--- src/rtl/uart_pkg.sv ---
// uart_pkg: state encoding, error flag positions and helpers shared by the UART blocks.
package uart_pkg;
  typedef enum logic [2:0] {IDLE, START, DATA, PARITY, STOP} rx_state_e;
  localparam int ERR_FRAME = 0;
  localparam int ERR_PARITY = 1;
  localparam int ERR_BREAK = 2;
  localparam int OVERSAMPLE = 16;
  localparam int DATA_BITS = 8;
  function automatic logic vote3(input logic a, input logic b, input logic c);
    return (a & b) | (a & c) | (b & c);
  endfunction
endpackage

--- src/rtl/uart_rx_deserializer_if.sv ---
// uart_rx_deserializer_if: receive-side FIFO read port of one UART channel.
interface uart_rx_deserializer_if #(parameter int FIFO_ADR_WIDTH = 4);
  logic [7:0] Rx_Dat_o;
  logic [2:0] Rx_Err_o;
  logic Rx_Valid_o;
  logic Rx_Pop_i;
  logic [FIFO_ADR_WIDTH:0] Rx_Count_o;
  logic Rx_Ovr_o;
  logic Rx_Intr_o;
  modport master(output Rx_Dat_o, Rx_Err_o, Rx_Valid_o, Rx_Count_o, Rx_Ovr_o, Rx_Intr_o, input Rx_Pop_i);
  modport slave(input Rx_Dat_o, Rx_Err_o, Rx_Valid_o, Rx_Count_o, Rx_Ovr_o, Rx_Intr_o, output Rx_Pop_i);
endinterface

--- src/rtl/uart_rx_fifo.sv ---
// uart_rx_fifo: synchronous show-ahead FIFO holding {err, data} receive words.
module uart_rx_fifo #(
  parameter int AW = 4,
  parameter int W = 11
) (
  input  logic         clk,
  input  logic         rst_n,
  input  logic         flush,
  input  logic         push,
  input  logic         pop,
  input  logic [W-1:0] wdata,
  output logic [W-1:0] rdata,
  output logic [AW:0]  count,
  output logic         full,
  output logic         empty
);
  logic [W-1:0] mem_q [2**AW];
  logic [AW-1:0] wr_q, wr_d, rd_q, rd_d;
  logic [AW:0] cnt_q, cnt_d;
  logic do_push, do_pop;
  assign empty = cnt_q == '0;
  assign full = cnt_q == (AW+1)'(2**AW);
  assign count = cnt_q;
  assign rdata = empty ? '0 : mem_q[rd_q];
  // A pop frees the slot the simultaneous push lands in, so a full FIFO still accepts it
  assign do_pop = pop & ~empty;
  assign do_push = push & (~full | do_pop);
  always_comb begin
    wr_d = flush ? '0 : wr_q + AW'(do_push);
    rd_d = flush ? '0 : rd_q + AW'(do_pop);
    cnt_d = flush ? '0 : cnt_q + (AW+1)'(do_push) - (AW+1)'(do_pop);
  end
  always_ff @(posedge clk or negedge rst_n)
    if (!rst_n) begin
      wr_q <= '0;
      rd_q <= '0;
      cnt_q <= '0;
    end else begin
      wr_q <= wr_d;
      rd_q <= rd_d;
      cnt_q <= cnt_d;
    end
  always_ff @(posedge clk)
    if (do_push && !flush) mem_q[wr_q] <= wdata;
endmodule

--- src/rtl/uart_rx_deserializer.sv ---
// uart_rx_deserializer: 16x oversampled UART receiver with glitch rejection,
// optional parity, framing/break detection and a show-ahead receive FIFO.
module uart_rx_deserializer
  import uart_pkg::*;
#(
  parameter int DIV_WIDTH = 16,
  parameter int FIFO_ADR_WIDTH = 4,
  parameter int INTR_THRESHOLD = 1
) (
  input  logic                 WB_CLK,
  input  logic                 WB_RST_N,
  input  logic                 Enable_i,
  input  logic [DIV_WIDTH-1:0] Divisor_i,
  input  logic                 Parity_En_i,
  input  logic                 Parity_Odd_i,
  input  logic                 Fifo_Flush_i,
  input  logic                 UART_SIN_i,
  uart_rx_deserializer_if.master rx
);
  localparam int AW = FIFO_ADR_WIDTH;
  rx_state_e state_q, state_d;
  logic [DIV_WIDTH-1:0] eff_div, div_q, div_d, tcnt_q, tcnt_d;
  logic [3:0] scnt_q, scnt_d;
  logic [2:0] bcnt_q, bcnt_d;
  logic [7:0] sr_q, sr_d;
  logic sin1_q, sin1_d, sin2_q, sin2_d, sinp_q, sinp_d, v7_q, v7_d, v8_q, v8_d;
  logic par_en_q, par_en_d, par_odd_q, par_odd_d, par_bit_q, par_bit_d, par_err_q, par_err_d;
  logic ovr_q, ovr_d, intr_q, intr_d;
  logic tick, vote, decide, bit_end, push, full, empty;
  logic [2:0] err;
  logic [10:0] head;
  logic [AW:0] count;
  assign eff_div = (Divisor_i == '0) ? DIV_WIDTH'(1) : Divisor_i;
  assign tick = tcnt_q == '0;
  assign vote = vote3(v7_q, v8_q, sin2_q);
  assign decide = tick && scnt_q == 4'd9;
  assign bit_end = tick && scnt_q == 4'(OVERSAMPLE-1);
  always_comb begin
    state_d = state_q;
    sin1_d = UART_SIN_i;
    sin2_d = sin1_q;
    sinp_d = sin2_q;
    div_d = div_q;
    tcnt_d = tcnt_q;
    scnt_d = scnt_q;
    bcnt_d = bcnt_q;
    sr_d = sr_q;
    v7_d = v7_q;
    v8_d = v8_q;
    par_en_d = par_en_q;
    par_odd_d = par_odd_q;
    par_bit_d = par_bit_q;
    par_err_d = par_err_q;
    push = 1'b0;
    err = '0;
    err[ERR_FRAME] = !vote;
    err[ERR_PARITY] = par_err_q;
    err[ERR_BREAK] = !vote && sr_q == '0 && !(par_en_q && par_bit_q);
    if (state_q != IDLE) begin
      tcnt_d = tick ? div_q - DIV_WIDTH'(1) : tcnt_q - DIV_WIDTH'(1);
      scnt_d = tick ? scnt_q + 4'd1 : scnt_q;
      v7_d = (tick && scnt_q == 4'd7) ? sin2_q : v7_q;
      v8_d = (tick && scnt_q == 4'd8) ? sin2_q : v8_q;
    end
    case (state_q)
      IDLE: begin
        tcnt_d = eff_div - DIV_WIDTH'(1);
        scnt_d = '0;
        bcnt_d = '0;
        if (sinp_q && !sin2_q) begin
          state_d = START;
          div_d = eff_div;
          par_en_d = Parity_En_i;
          par_odd_d = Parity_Odd_i;
          par_bit_d = 1'b0;
          par_err_d = 1'b0;
        end
      end
      START: state_d = (decide && vote) ? IDLE : bit_end ? DATA : START;
      DATA: begin
        sr_d = decide ? {vote, sr_q[7:1]} : sr_q;
        bcnt_d = bit_end ? bcnt_q + 3'd1 : bcnt_q;
        if (bit_end && bcnt_q == 3'(DATA_BITS-1)) state_d = par_en_q ? PARITY : STOP;
      end
      PARITY: begin
        if (decide) begin
          par_bit_d = vote;
          par_err_d = (^sr_q ^ vote) != par_odd_q;
        end
        if (bit_end) state_d = STOP;
      end
      STOP: if (decide) begin
        push = 1'b1;
        state_d = IDLE;
      end
      default: state_d = IDLE;
    endcase
    if (!Enable_i) begin
      state_d = IDLE;
      push = 1'b0;
    end
    ovr_d = !Fifo_Flush_i && (ovr_q || (push && full && !rx.Rx_Pop_i));
    intr_d = (count >= (AW+1)'(INTR_THRESHOLD)) || ovr_q || (!empty && |head[10:8]);
  end
  always_ff @(posedge WB_CLK or negedge WB_RST_N)
    if (!WB_RST_N) begin
      state_q <= IDLE;
      sin1_q <= 1'b1;
      sin2_q <= 1'b1;
      sinp_q <= 1'b1;
      div_q <= '0;
      tcnt_q <= '0;
      scnt_q <= '0;
      bcnt_q <= '0;
      sr_q <= '0;
      v7_q <= 1'b0;
      v8_q <= 1'b0;
      par_en_q <= 1'b0;
      par_odd_q <= 1'b0;
      par_bit_q <= 1'b0;
      par_err_q <= 1'b0;
      ovr_q <= 1'b0;
      intr_q <= 1'b0;
    end else begin
      state_q <= state_d;
      sin1_q <= sin1_d;
      sin2_q <= sin2_d;
      sinp_q <= sinp_d;
      div_q <= div_d;
      tcnt_q <= tcnt_d;
      scnt_q <= scnt_d;
      bcnt_q <= bcnt_d;
      sr_q <= sr_d;
      v7_q <= v7_d;
      v8_q <= v8_d;
      par_en_q <= par_en_d;
      par_odd_q <= par_odd_d;
      par_bit_q <= par_bit_d;
      par_err_q <= par_err_d;
      ovr_q <= ovr_d;
      intr_q <= intr_d;
    end
  uart_rx_fifo #(.AW(AW), .W(11)) u_fifo (
    .clk(WB_CLK), .rst_n(WB_RST_N), .flush(Fifo_Flush_i), .push(push), .pop(rx.Rx_Pop_i),
    .wdata({err, sr_q}), .rdata(head), .count(count), .full(full), .empty(empty)
  );
  assign rx.Rx_Dat_o = head[7:0];
  assign rx.Rx_Err_o = head[10:8];
  assign rx.Rx_Valid_o = !empty;
  assign rx.Rx_Count_o = count;
  assign rx.Rx_Ovr_o = ovr_q;
  assign rx.Rx_Intr_o = intr_q;
endmodule

--- src/flat_wrapper.sv ---
// flat-port wrapper written by rule: the top's interface ports become plain ports
module uart_rx_deserializer_flat import uart_pkg::*;
#(
  parameter int DIV_WIDTH = 16,
  parameter int FIFO_ADR_WIDTH = 4,
  parameter int INTR_THRESHOLD = 1
)
  (WB_CLK, WB_RST_N, Enable_i, Divisor_i, Parity_En_i, Parity_Odd_i, Fifo_Flush_i, UART_SIN_i, rx_Rx_Dat_o, rx_Rx_Err_o, rx_Rx_Valid_o, rx_Rx_Count_o, rx_Rx_Ovr_o, rx_Rx_Intr_o, rx_Rx_Pop_i);
  uart_rx_deserializer_if #(.FIFO_ADR_WIDTH(FIFO_ADR_WIDTH)) rx_i ();
  input  logic WB_CLK;
  input  logic WB_RST_N;
  input  logic Enable_i;
  input  logic [DIV_WIDTH-1:0] Divisor_i;
  input  logic Parity_En_i;
  input  logic Parity_Odd_i;
  input  logic Fifo_Flush_i;
  input  logic UART_SIN_i;
  output wire logic [$bits(rx_i.Rx_Dat_o)-1:0] rx_Rx_Dat_o;
  output wire logic [$bits(rx_i.Rx_Err_o)-1:0] rx_Rx_Err_o;
  output wire logic [$bits(rx_i.Rx_Valid_o)-1:0] rx_Rx_Valid_o;
  output wire logic [$bits(rx_i.Rx_Count_o)-1:0] rx_Rx_Count_o;
  output wire logic [$bits(rx_i.Rx_Ovr_o)-1:0] rx_Rx_Ovr_o;
  output wire logic [$bits(rx_i.Rx_Intr_o)-1:0] rx_Rx_Intr_o;
  input wire logic [$bits(rx_i.Rx_Pop_i)-1:0] rx_Rx_Pop_i;
  assign rx_Rx_Dat_o = rx_i.Rx_Dat_o;
  assign rx_Rx_Err_o = rx_i.Rx_Err_o;
  assign rx_Rx_Valid_o = rx_i.Rx_Valid_o;
  assign rx_Rx_Count_o = rx_i.Rx_Count_o;
  assign rx_Rx_Ovr_o = rx_i.Rx_Ovr_o;
  assign rx_Rx_Intr_o = rx_i.Rx_Intr_o;
  assign rx_i.Rx_Pop_i = rx_Rx_Pop_i;
  uart_rx_deserializer #(.DIV_WIDTH(DIV_WIDTH), .FIFO_ADR_WIDTH(FIFO_ADR_WIDTH), .INTR_THRESHOLD(INTR_THRESHOLD)) u_core (.WB_CLK(WB_CLK), .WB_RST_N(WB_RST_N), .Enable_i(Enable_i), .Divisor_i(Divisor_i), .Parity_En_i(Parity_En_i), .Parity_Odd_i(Parity_Odd_i), .Fifo_Flush_i(Fifo_Flush_i), .UART_SIN_i(UART_SIN_i), .rx(rx_i));
endmodule
--- config.mk ---
export PLATFORM = ihp-sg13g2
export DESIGN_NAME = uart_rx_deserializer_flat
export DESIGN_NICKNAME = d
export VERILOG_FILES = /design/src/rtl/uart_pkg.sv /design/src/rtl/uart_rx_deserializer_if.sv /design/src/rtl/uart_rx_fifo.sv /design/src/rtl/uart_rx_deserializer.sv /design/src/flat_wrapper.sv
export SDC_FILE = /design/constraint.sdc
export NUM_CORES = 1
export LEC_CHECK = 0
export BUFFER_PORTS_ARGS = -buffer_cell sg13g2_buf_4
export CAP_MARGIN = 20
export CELL_PAD_IN_SITES_DETAIL_PLACEMENT = 1
export CELL_PAD_IN_SITES_GLOBAL_PLACEMENT = 1
export CORE_UTILIZATION = 45
export DETAILED_ROUTE_END_ITERATION = 10
export PLACE_DENSITY_LB_ADDON = 0.25
export SLEW_MARGIN = 40
export SYNTH_ARGS = -nofsm -noshare
export SYNTH_HDL_FRONTEND = slang
export SYNTH_SLANG_ARGS = --single-unit
--- constraint.sdc ---
create_clock -name WB_CLK -period 2.4 [get_ports WB_CLK]
set_input_delay 0.48 -clock WB_CLK [delete_from_list [all_inputs] [get_ports WB_CLK]]
set_output_delay 0.48 -clock WB_CLK [all_outputs]
set_load 0.01 [all_outputs]
# Yosys cells after proc, flatten, opt, wreduce, memory -nomap -nowiden
# Memory sizes are Yosys's and may differ from the RTL's.
# Cells that the tools add are included.
[totals]
memories = 1
ram_bits = 176
output_inout_bits = 19
word_cells = 136
ff_bits = 74
[mem_list]
columns = ["name", "words", "width", "read_ports", "rd_ports_with_merged_regs", "write_ports", "line_no", "source"]
rows = [
  ["u_core.u_fifo.mem_q", 16, 11, 1, 0, 1, "uart_rx_fifo.sv:17", "logic [W-1:0] mem_q [2**AW];"],
]
[classes]
order_cmp = 1
addsub = 9
reduce_logical = 44
eq_ne = 18
muxes = 32
bitwise_logic = 11
[ops]
columns = ["cell", "count"]
rows = [
  ["16-bit 2-to-1 mux", 4],
  ["16-bit by 1-bit subtractor with 16-bit output, second input constant", 3],
  ["16-bit logical NOT", 2],
  ["3-bit 2-to-1 mux", 8],
  ["4-bit 2-to-1 mux", 5],
  ["1-bit logical AND", 15],
  ["3-bit case mux with 5 select lines", 1],
  ["4-bit equality test, second input constant", 3],
  ["3-bit by 2-bit inequality test with 1-bit output, second input constant", 4],
  ["2-bit AND reduction", 6],
  ["11-bit 2-to-1 mux", 1],
  ["4-bit by 1-bit adder with 4-bit output", 2],
  ["8-bit logical NOT", 1],
  ["1-bit 2-to-1 mux", 8],
  ["2-bit nonzero test", 4],
  ["8-bit XOR reduction", 1],
  ["3-bit by 2-bit equality test with 1-bit output, second input constant", 2],
  ["3-bit equality test, second input constant", 2],
  ["1-bit logical NOT", 6],
  ["2-bit by 1-bit inequality test with 1-bit output, second input constant", 3],
  ["3-bit case mux with 2 select lines", 1],
  ["5-bit by 1-bit adder with 5-bit output", 1],
  ["1-bit AND", 5],
  ["5-bit equality test, second input constant", 1],
  ["other kinds (20)", 26],
]

# Depth between registers and ports, before layout
# Gate-level depths: netlist of run 1.
[logic_depth]
depth_word = 9
mapped_depth = 11
mapped_depth_nobuf = 7

# Hierarchy
# From an unflattened synthesis of run 1, not the netlist that was laid out.
[hier_totals]
cells_unflattened = 983
hier_area_um2 = 22830.3
[modules_own_cells]
columns = ["module", "n_inst", "area_per_inst_um2", "cells_each", "seq_area_each_um2"]
rows = [
  ["uart_rx_fifo", 1, 16710.6, 637, 9258.9],
  ["uart_rx_deserializer", 1, 6119.7, 346, 2988.3],
]

# Worst setup path before layout of run 1
# No wires, ideal clock.
[synth_path]
kind = "flip-flop to output port"
startpoint = "reg u_core.u_fifo.rd_q[2]"
endpoint = "out rx_Rx_Dat_o[0]"
setup_slack_ns = 0.530
t_arrival_ns = 1.390
path_stages_with_launch = 6
cell_sequence = "dfrbpq_1 -> buf_1 -> buf_1 -> mux4_1 -> mux4_1 -> nor2b_1"
[synth_via]
elab_chain_cells = 2
[synth_lines]
columns = ["element", "line_no", "source"]
rows = [
  ["start: declaration", "uart_rx_fifo.sv:18", "logic [AW-1:0] wr_q, wr_d, rd_q, rd_d;"],
  ["start signal: assignment", "uart_rx_fifo.sv:40", "rd_q <= rd_d;"],
  ["memory 16 x 11 bit", "--", ""],
  ["11-bit 2-to-1 mux", "uart_rx_fifo.sv:24", "assign rdata = empty ? '0 : mem_q[rd_q];"],
  ["end: declaration", "flat_wrapper.sv:18", "output wire logic [$bits(rx_i.Rx_Dat_o)-1:0] rx_Rx_Dat_o;"],
]
# No other way between the ends.

# Final worst setup path of run 1
[layout_path]
startpoint = "reg u_core.u_fifo.rd_q[2]"
endpoint = "out rx_Rx_Err_o[2]"
[layout_via]
elab_chain_cells = 2
[layout_lines]
columns = ["element", "line_no", "source"]
rows = [
  ["memory 16 x 11 bit", "--", ""],
  ["11-bit 2-to-1 mux", "uart_rx_fifo.sv:24", ""],
  ["end: declaration", "flat_wrapper.sv:19", "output wire logic [$bits(rx_i.Rx_Err_o)-1:0] rx_Rx_Err_o;"],
]
# No other way between the ends.

==> reports/metrics.cfg, run 1 <==
[worst_setup_path]
end_kind=output port
path_class=reg -> out
start_kind=flip-flop
crit_fanout=8
crit_arrival_ns=1.75
required_ns=1.92

[placed_design]
dp.cells=1187
port_buffers=42
placed_area_um2=24000
place_ws_ns=0.147
dp_hpwl_um=30400
gp_congestion=0.483

[logic_synthesis]
synthSimpleGateAreaFrac=0.0927
ys_warn_count=1
synth_comb_area_leader=multiplexers
syn-cell-area_um2=22800
synth_xor_area_frac=0.0229
netlist-cell-type-count=37
seq_area_frac_synth=0.537
synth_compound_area_frac=0.0347
synth_ff_type=dfrbpq_1
synthCells=958
synthMuxAreaShare=0.243
synth_seq_cells=250
synth_area_per_cell_um2=23.8

[timing]
setup_viol=0
maxSlewHeadroom=0.813
fin_crit_sh=0.927
clock_skew_ns=0.00763
drv_fanout=0
tightestPinTransition_ns=0.468
rsz0062_at_grt=false
fmax_ghz=0.449
tns_ns=0
layout_setup_ws_ns=0.175
fin_crit_ns=2.23
maxSlewViolCount=0
holdWs_ns=0.194
hold_viol=0

[route]
postRouteAntennaNets=0
first_pass_iters=4
drt_wl_total_um=40100
wire_per_inst_um=32.6
num_vias=7673
drt_iter0_drc=316
vias_per_cell=6.24
drc=0

[pwr]
swShare=0.173
power_density_nw_per_um2=405
vdd_drop_max_v=0.00601
seq_power_share=0.580
combinationalPowerShare=0.084
clockPowerShare=0.336
p_switching_mw=1.80
finalPower_mw=10.4
intPower_mw=8.62
power.leakage_nw=1580

[grt]
first_global_vias=8641
grt_pass1_wl_um=62500
antenna_found_initial=0
grt_start_max_net_pins=9
gr-total-overflow=0
grt_usage=0.0790

[floorplan]
die_x_um=260
taps=0
initial_utilization=0.455
ios=43
core_um2=50100
die_h_um=260
rows=59
die_area_um2=67700

[layout]
final_area_um2=25700
area_growth_pct=12.8
post-route-util=0.514
layout-drive-gt1-share=0.0919
fin_nets=1254
diodes=0
instances_no_fill=1229

[clock_network]
postCtsSetupRepairBufs=0
postCtsResizedCells=0
cts_tree=built
ctsHoldBuffers=0
cts.root.buffer_cell=buf_8
cts_made_buffers=41
clk_pin_slew_worst_paths_ns=0.02
clk_latency_ns=0.30
cts_max_level=3
clockBufferDepth=3
clock_sinks=250

[run]
maxCapViolCount=0

[status]
status=finished clean

[worst_hold_path]
hp-class=reg -> reg

## critical path, stage by stage, from the launching register on
cell and delay (ns):
dfrbpq_1 0.34, buf_2 0.24, buf_2 0.20, mux4_1 0.28
mux4_1 0.20, nor2b_1 0.10, buf_4 0.09
## final cells by class
type / instances / area [um^2]
Timing Repair Buffer: 154 / 1450
Tie cell: 176 / 1280
Inverter: 17 / 92.5
Clock buffer: 42 / 1710
Sequential cell: 250 / 12200
Fill cell: 3008 / 24400
Multi-Input combinational cell: 590 / 8960
## layout by cell type (no fill, tap or decap), types with 17 or more instances in the layout
| cell | count |
|---|---|
| xnor2_1 | 23 |
| nand2_1 | 43 |
| dfrbpq_1 | 250 |
| mux4_1 | 53 |
| nor2b_1 | 19 |
| nand3_1 | 25 |
| inv_1 | 17 |
| buf_16 | 33 |
| tiehi | 176 |
| buf_1 | 99 |
| a21oi_1 | 22 |
| mux2_1 | 186 |
| o21ai_1 | 35 |
| buf_4 | 42 |
| nor2_1 | 48 |
## power by group through the flow
stage,combinational [mW],clock [mW],sequential [mW]
final,0.871,3.50,6.05
after detailed placement,0.865,0,6.09
after CTS,0.870,3.54,6.05
after global placement,0.853,0,6.09
after floorplan,0.633,0,6.04
after global routing,0.955,3.69,6.06
## Yosys cell counts, types with 5 or more instances
master / count / area share
dfrbpq_1: 250 / 0.54
mux2_1: 186 / 0.15
mux4_1: 53 / 0.089
nor2_1: 48 / 0.015
buf_1: 45 / 0.014
nand2_1: 43 / 0.014
o21ai_1: 35 / 0.014
nand3_1: 25 / 0.0099
xnor2_1: 23 / 0.015
a21oi_1: 22 / 0.0087
buf_8: 20 / 0.021
nor2b_1: 19 / 0.0076
inv_1: 17 / 0.0041
and2_1: 16 / 0.0064
buf_4: 13 / 0.0083
xor2_1: 13 / 0.0083
nand4_1: 12 / 0.0057
nor3_1: 12 / 0.0048
nand2b_1: 11 / 0.0044
a21o_1: 10 / 0.0056
nor4_1: 10 / 0.0048
buf_2: 9 / 0.0036
nand3b_1: 9 / 0.0050
buf_16: 8 / 0.016
a22oi_1: 7 / 0.0033
mux2_2: 7 / 0.0061
a221oi_1: 5 / 0.0032
dlygate4sd2_1: 5 / 0.0032
or2_1: 5 / 0.0020
## flip-flops by register name (all words and copies together), names as in the netlist, 3 cells and up
register / flops
u_core.bcnt_q: 3
u_core.div_q: 16
u_core.scnt_q: 4
u_core.sr_q: 8
u_core.state_q: 3
u_core.tcnt_q: 16
u_core.u_fifo.count: 5
u_core.u_fifo.mem_q: 176
u_core.u_fifo.rd_q: 4
u_core.u_fifo.wr_q: 4
## cell families (layout without fill, tap and decap cells)
| family | count (synthesis) | after routing |
|---|---|---|
| flip-flops | 250 | 250 |
| multiplexers | 246 | 246 |
| AND/OR/NAND/NOR | 229 | 229 |
| buffers and inverters | 117 | 213 |
| AO/OA/AOI/OAI | 79 | 79 |
| XOR/XNOR | 36 | 36 |
| other | 1 | 176 |
## path summary, 6_finish.rpt
path                                  startpoint                         end  slack (ns)  cells after the start
max                        u_core.u_fifo.rd_q[2]              rx_Rx_Err_o[2]        0.17                      6
min                                u_core.sin1_q               u_core.sin2_q        0.19                      0
max reg2reg                    u_core.tcnt_q[13]  u_core.u_fifo.mem_q[14][7]        0.27                      7
min reg2reg                        u_core.sin1_q               u_core.sin2_q        0.19                      0
max in group asynchronous               WB_RST_N              u_core.sr_q[7]        1.33                      4
min in group asynchronous               WB_RST_N             u_core.div_q[4]        0.38                      1
## per-layer routing
layer | routed length, um | track usage | vias up
Metal1 | - | - | 4032
Metal3 | 17900 | 0.126 | 64
Metal5 | 0 | 0 | -
Metal4 | 292 | 0 | 0
Metal2 | 22000 | 0.197 | 3577
Note: power is estimated with default switching activity, not from simulation.
==> inputs of run 2 (changes only) <==
--- a/config.mk
+++ b/config.mk
@@ -11,7 +11,7 @@
 export CELL_PAD_IN_SITES_GLOBAL_PLACEMENT = 1
 export CORE_UTILIZATION = 45
 export DETAILED_ROUTE_END_ITERATION = 10
-export PLACE_DENSITY_LB_ADDON = 0.25
+export PLACE_DENSITY_LB_ADDON = 0.12
 export SLEW_MARGIN = 40
 export SYNTH_ARGS = -nofsm -noshare
 export SYNTH_HDL_FRONTEND = slang
==> run 2 against run 1 <==
  * Critical path depth rose by 1
  * Clock power barely moved
  * Sequential share of layout area fell by 0.28 points
  * Maximum frequency rose by 0.84%
  * Worst setup slack improved by 0.019 ns
  * First-iteration DRC count rose by 0.32%
  * Clock skew fell by 0.0021 ns
  * Combinational power rose by 0.6%
  * Global-route usage barely moved
  * Critical path type unchanged
  * Critical endpoint is now rx_Rx_Err_o[0]
  * Largest cell class unchanged
==> reports/metrics.cfg, run 2 (synthesis results as in run 1) <==
[route]
dr_wl_metal4_um=349  ; +20%
num_vias=7631  ; -0.55%
drt_iter0_drc=317  ; +0.32%
metal3RoutedLength_um=18100  ; +1.4%
wl_metal2_um=21800  ; -0.65%
first_pass_iters=4  ; unchanged
drc=0  ; unchanged
vias_per_cell=6.18  ; -1.0%
drt_wl_total_um=40300  ; +0.40%
wire_per_inst_um=32.6  ; about the same
postRouteAntennaNets=0  ; unchanged

[clock_network]
cts.root.buffer_cell=buf_8
postCtsSetupRepairBufs=0  ; unchanged
clockBufferDepth=3  ; unchanged
clk_latency_ns=0.29  ; about the same
clk_pin_slew_worst_paths_ns=0.03  ; about the same
postCtsResizedCells=0  ; unchanged
cts_tree=built
cts_max_level=3  ; unchanged
cts_made_buffers=41  ; unchanged
ctsHoldBuffers=0  ; unchanged
clock_sinks=250  ; unchanged

[status]
status=finished clean

[placed_design]
port_buffers=42  ; unchanged
dp_hpwl_um=31000  ; +1.9%
placed_area_um2=24200  ; +0.63%
gp_congestion=0.476  ; -1.5%

[timing]
fin_crit_ns=2.21  ; -0.0186 ns
rsz0062_at_grt=false
setup_viol=0  ; unchanged
tightestPinTransition_ns=0.438  ; -0.0297 ns
tns_ns=0  ; unchanged
fin_crit_sh=0.919  ; -0.00776
maxSlewHeadroom=0.825  ; +0.0119
maxSlewViolCount=0  ; unchanged
hold_viol=0  ; unchanged
drv_fanout=0  ; unchanged
fmax_ghz=0.453  ; +0.84%
holdWs_ns=0.191  ; -0.00324 ns
clock_skew_ns=0.00556  ; -0.00207 ns

[worst_setup_path]
path_cells=buf_8, buf_1, mux4_1, mux2_1, a21oi_1, nor2_1, buf_4
required_ns=1.92  ; about the same
regToRegSetupSlack_ns=0.31  ; +0.04 ns
crit_arrival_ns=1.73  ; -0.02 ns
path_class=reg -> out
cp_slowest_stage_delay_ns=0.35  ; about the same
crit_fanout=8  ; unchanged
start_kind=flip-flop
cpMaxStageDelayCell=dfrbpq_1
end_kind=output port
r2r_cells=7  ; unchanged

[layout]
layout-drive-gt1-share=0.100  ; +0.00846
layout_common_cells=dfrbpq_1, mux2_1, tiehi
top_register=u_core.u_fifo.mem_q
post-route-util=0.517  ; +0.00301
diodes=0  ; unchanged
final_area_um2=25900  ; +0.59%
largest_register_ffs=176  ; unchanged
final_common_cell=dfrbpq_1
reg_top3=u_core.u_fifo.mem_q: 176 flops, u_core.div_q: 16 flops, u_core.tcnt_q: 16 flops
area_growth_pct=13.5
fin_nets=1260  ; +0.48%

[pwr]
vdd_drop_max_v=0.00475  ; -21%
power_density_nw_per_um2=402  ; -0.56%
power.leakage_nw=1580  ; +0.27%

[grt]
first_global_vias=8538  ; -1.2%
grt_start_max_net_pins=9  ; unchanged
gr-total-overflow=0  ; unchanged
grt_usage=0.0792  ; +0.000168
grt_pass1_wl_um=62500  ; about the same
antenna_found_initial=0  ; unchanged

[worst_hold_path]
hold_depth=0  ; unchanged
hp-class=reg -> reg

[floorplan]
rows=59  ; unchanged
initial_utilization=0.455  ; unchanged
core_um2=50100  ; unchanged
ios=43  ; unchanged
die_x_um=260  ; unchanged
die_h_um=260  ; unchanged
taps=0  ; unchanged
die_area_um2=67700  ; unchanged

[run]
maxCapViolCount=0  ; unchanged

[run 2: report_power, final]
part / switching (mW) / internal (mW)
Combinational: 0.436 / 0.440
Sequential: 0.144 / 5.92
Clock: 1.21 / 2.27
[run 2: worst max-delay path: cells and delay by family (launching register included)]
kind,cells,cell delay (ns)
AOI/OAI and AO/OA,1,0.08
DFF,1,0.35
and+or+nand+nor,1,0.07
buffers and inverters,3,0.48
muxes,2,0.46
[run 2: path summary, 6_finish.rpt]
| path | from | end |
|---|---|---|
| min in group asynchronous | WB_RST_N | u_core.tcnt_q[5] |
| hold / removal | u_core.sin1_q | u_core.sin2_q |
| setup / recovery | u_core.u_fifo.rd_q[2] | rx_Rx_Err_o[0] |
| max in group asynchronous | WB_RST_N | u_core.tcnt_q[15] |
| setup reg to reg | u_core.state_q[2] | u_core.tcnt_q[6] |
| hold reg to reg | u_core.sin1_q | u_core.sin2_q |
[run 2: metal layers]
metal   global-route usage  part of all wire
Metal4                   0            0.0087
Metal2               0.195              0.54
Metal5                   0                 0
Metal3               0.129              0.45
[run 2: layout make-up]
type                       instances  area, um^2
inverter                          17        92.5
multi-input combinational        590        8960
tie                              176        1280
clock buffer                      42        1710
timing repair buffer             160        1600
fill                            2981       24200
sequential                       250       12200
[run 2: per-stage QoR]
stage                     total power [mW]  std cells  worst slack, ns
final                                 10.4       1235            0.193
after CTS                             10.5       1235            0.106
after detailed placement              6.99       1193            0.278
after floorplan                       6.68       1133            0.530
after global routing                  10.7       1235          0.00940
after global placement                6.98       1193            0.311
==> inputs of run 3 (changes only) <==
--- a/config.mk
+++ b/config.mk
@@ -11,6 +11,7 @@
 export CELL_PAD_IN_SITES_GLOBAL_PLACEMENT = 1
 export CORE_UTILIZATION = 45
 export DETAILED_ROUTE_END_ITERATION = 10
+export HOLD_SLACK_MARGIN = 0.03
 export PLACE_DENSITY_LB_ADDON = 0.12
 export SLEW_MARGIN = 40
 export SYNTH_ARGS = -nofsm -noshare
==> constraint.sdc (replaced) <==
create_clock -name WB_CLK -period 2.5 [get_ports WB_CLK]
set_input_delay 0.5 -clock WB_CLK [delete_from_list [all_inputs] [get_ports WB_CLK]]
set_output_delay 0.5 -clock WB_CLK [all_outputs]
set_load 0.01 [all_outputs]
==> run 3 against run 2 <==
  * Worst hold slack is essentially flat
  * Clock skew grew 0.0039 ns
  * Total power shrank 4.2%
  * First-iteration DRC count shrank 3.5%
  * Critical path depth shrank 1
  * Critical path type unchanged
  * Critical endpoint is now rx_Rx_Dat_o[1]
  * Highest routed layer unchanged
==> reports/metrics.cfg, run 3 (synthesis results as in run 1) <==
[status]
status=finished clean

[pwr]
p_switching_mw=1.70  ; -4.7%
seq_power_share=0.582  ; about the same
combinationalPowerShare=0.083  ; about the same
swShare=0.171  ; -0.000861
vdd_drop_max_v=0.00398  ; -16%
power.leakage_nw=1590  ; +0.25%
clockPowerShare=0.334  ; about the same
intPower_mw=8.27  ; -4.2%
finalPower_mw=9.98  ; -4.2%
power_density_nw_per_um2=387  ; -3.9%

[clock_network]
clk_pin_slew_worst_paths_ns=0.02  ; about the same
ctsHoldBuffers=0  ; unchanged
postCtsResizedCells=0  ; unchanged
cts_max_level=3  ; unchanged
cts_tree=built
clock_sinks=250  ; unchanged
cts_made_buffers=41  ; unchanged
clk_latency_ns=0.29  ; about the same
postCtsSetupRepairBufs=0  ; unchanged
cts.root.buffer_cell=buf_8
clockBufferDepth=3  ; unchanged

[grt]
first_global_vias=8499  ; -0.46%
grt_usage=0.0794  ; +0.000168
grt_start_max_net_pins=9  ; unchanged
antenna_found_initial=0  ; unchanged
grt_pass1_wl_um=62700  ; +0.28%
gr-total-overflow=0  ; unchanged

[worst_setup_path]
required_ns=2.00  ; +0.08 ns
crit_arrival_ns=1.77  ; +0.04 ns
start_kind=flip-flop
end_kind=output port
path_class=reg -> out
crit_fanout=8  ; unchanged

[layout]
layout_common_cells=dfrbpq_1, mux2_1, tiehi
instances_no_fill=1230  ; -0.40%
final_common_cell=dfrbpq_1
reg_top3=u_core.u_fifo.mem_q: 176 flops, u_core.div_q: 16 flops, u_core.tcnt_q: 16 flops
area_growth_pct=13.1
fin_nets=1255  ; -0.40%
diodes=0  ; unchanged
post-route-util=0.515  ; -0.00170
seqCellArea_um2=12200  ; unchanged
layout-drive-gt1-share=0.0951  ; -0.00528
multi_input_area_um2=8960  ; unchanged
fill_cells=2989  ; +0.27%
largest_register_ffs=176  ; unchanged
top_register=u_core.u_fifo.mem_q

[floorplan]
taps=0  ; unchanged
ios=43  ; unchanged
die_x_um=260  ; unchanged
die_h_um=260  ; unchanged
rows=59  ; unchanged
initial_utilization=0.455  ; unchanged
die_area_um2=67700  ; unchanged
core_um2=50100  ; unchanged

[timing]
holdWs_ns=0.191  ; -0.00000700 ns
setup_viol=0  ; unchanged
fin_crit_ns=2.27
maxSlewHeadroom=0.762  ; -0.0634
drv_fanout=0  ; unchanged
fmax_ghz=0.440
tns_ns=0  ; unchanged
tightestPinTransition_ns=0.597  ; +0.159 ns
clock_skew_ns=0.00948  ; +0.00392 ns
fin_crit_sh=0.909
hold_viol=0  ; unchanged
maxSlewViolCount=0  ; unchanged
rsz0062_at_grt=false

[route]
num_vias=7553  ; -1.0%
postRouteAntennaNets=0  ; unchanged
vias_per_cell=6.14  ; -0.62%
first_pass_iters=4  ; unchanged
drt_wl_total_um=40200  ; -0.13%
wire_per_inst_um=32.7  ; +0.28%
drc=0  ; unchanged
drt_iter0_drc=306  ; -3.5%

[worst_hold_path]
hp-class=reg -> reg

[placed_design]
gp_congestion=0.477  ; +0.13%
port_buffers=42  ; unchanged
dp.cells=1188  ; -0.42%
dp_hpwl_um=30800  ; -0.58%

[run]
maxCapViolCount=0  ; unchanged

## run 3: cell types whose count changed in the layout (fill, tap and decap cells not counted)
cell | previous run | this run
buf_4 | 50 | 46
buf_8 | 12 | 11
buf_2 | 13 | 11
buf_1 | 94 | 96
## run 3: final timing paths
path | cells after the start | startpoint | to | slack (ns)
worst max-delay path | 6 | u_core.u_fifo.rd_q[2] | rx_Rx_Dat_o[1] | 0.23
worst min-delay path | 0 | u_core.sin1_q | u_core.sin2_q | 0.19
worst max register to register | 7 | u_core.tcnt_q[13] | u_core.u_fifo.mem_q[12][4] | 0.38
worst min register to register | 0 | u_core.sin1_q | u_core.sin2_q | 0.19
max in group asynchronous | 4 | WB_RST_N | u_core.u_fifo.count[4] | 1.45
min in group asynchronous | 1 | WB_RST_N | u_core.par_odd_q | 0.41
## run 3: critical path, cell delays in order (launching register included)
cell	delay (ns)
dfrbpq_1	0.32
buf_2	0.20
buf_1	0.27
mux4_1	0.31
mux4_1	0.22
nor2b_1	0.09
buf_4	0.08
## run 3: final cells by class
class	count	share of cell area
flip-flops and latches	250	0.475
repair buffers	155	0.0586
clock buffers	42	0.0662
tie cells	176	0.0495
inverters	17	0.00359
multi-input cells	590	0.347
## run 3: power groups by stage
stage	clock network (mW)	registers, mW	logic [mW]
floorplan	0	5.80	0.608
global placement	0	5.85	0.827
detailed placement	0	5.85	0.843
CTS	3.38	5.81	0.845
global route	3.54	5.83	0.921
finish	3.34	5.81	0.832
## run 3: through the flow
| step | setup slack (ns) | instance area (um^2) |
|---|---|---|
| 6_report | 0.228 | 25800 |
| 5_1_grt | 0.0212 | 25800 |
| 4_1_cts | 0.116 | 25800 |
| 3_5_place_dp | 0.233 | 24100 |
| 3_3_place_gp | 0.288 | 24100 |
| 2_1_floorplan | 0.610 | 24100 |
## run 3: layer usage
layer	GRT usage	wire length (um)	part of all wire
Metal5	0	0	0
Metal4	0.000509	187	0.0046
Metal3	0.129	18100	0.45
Metal2	0.194	22000	0.55
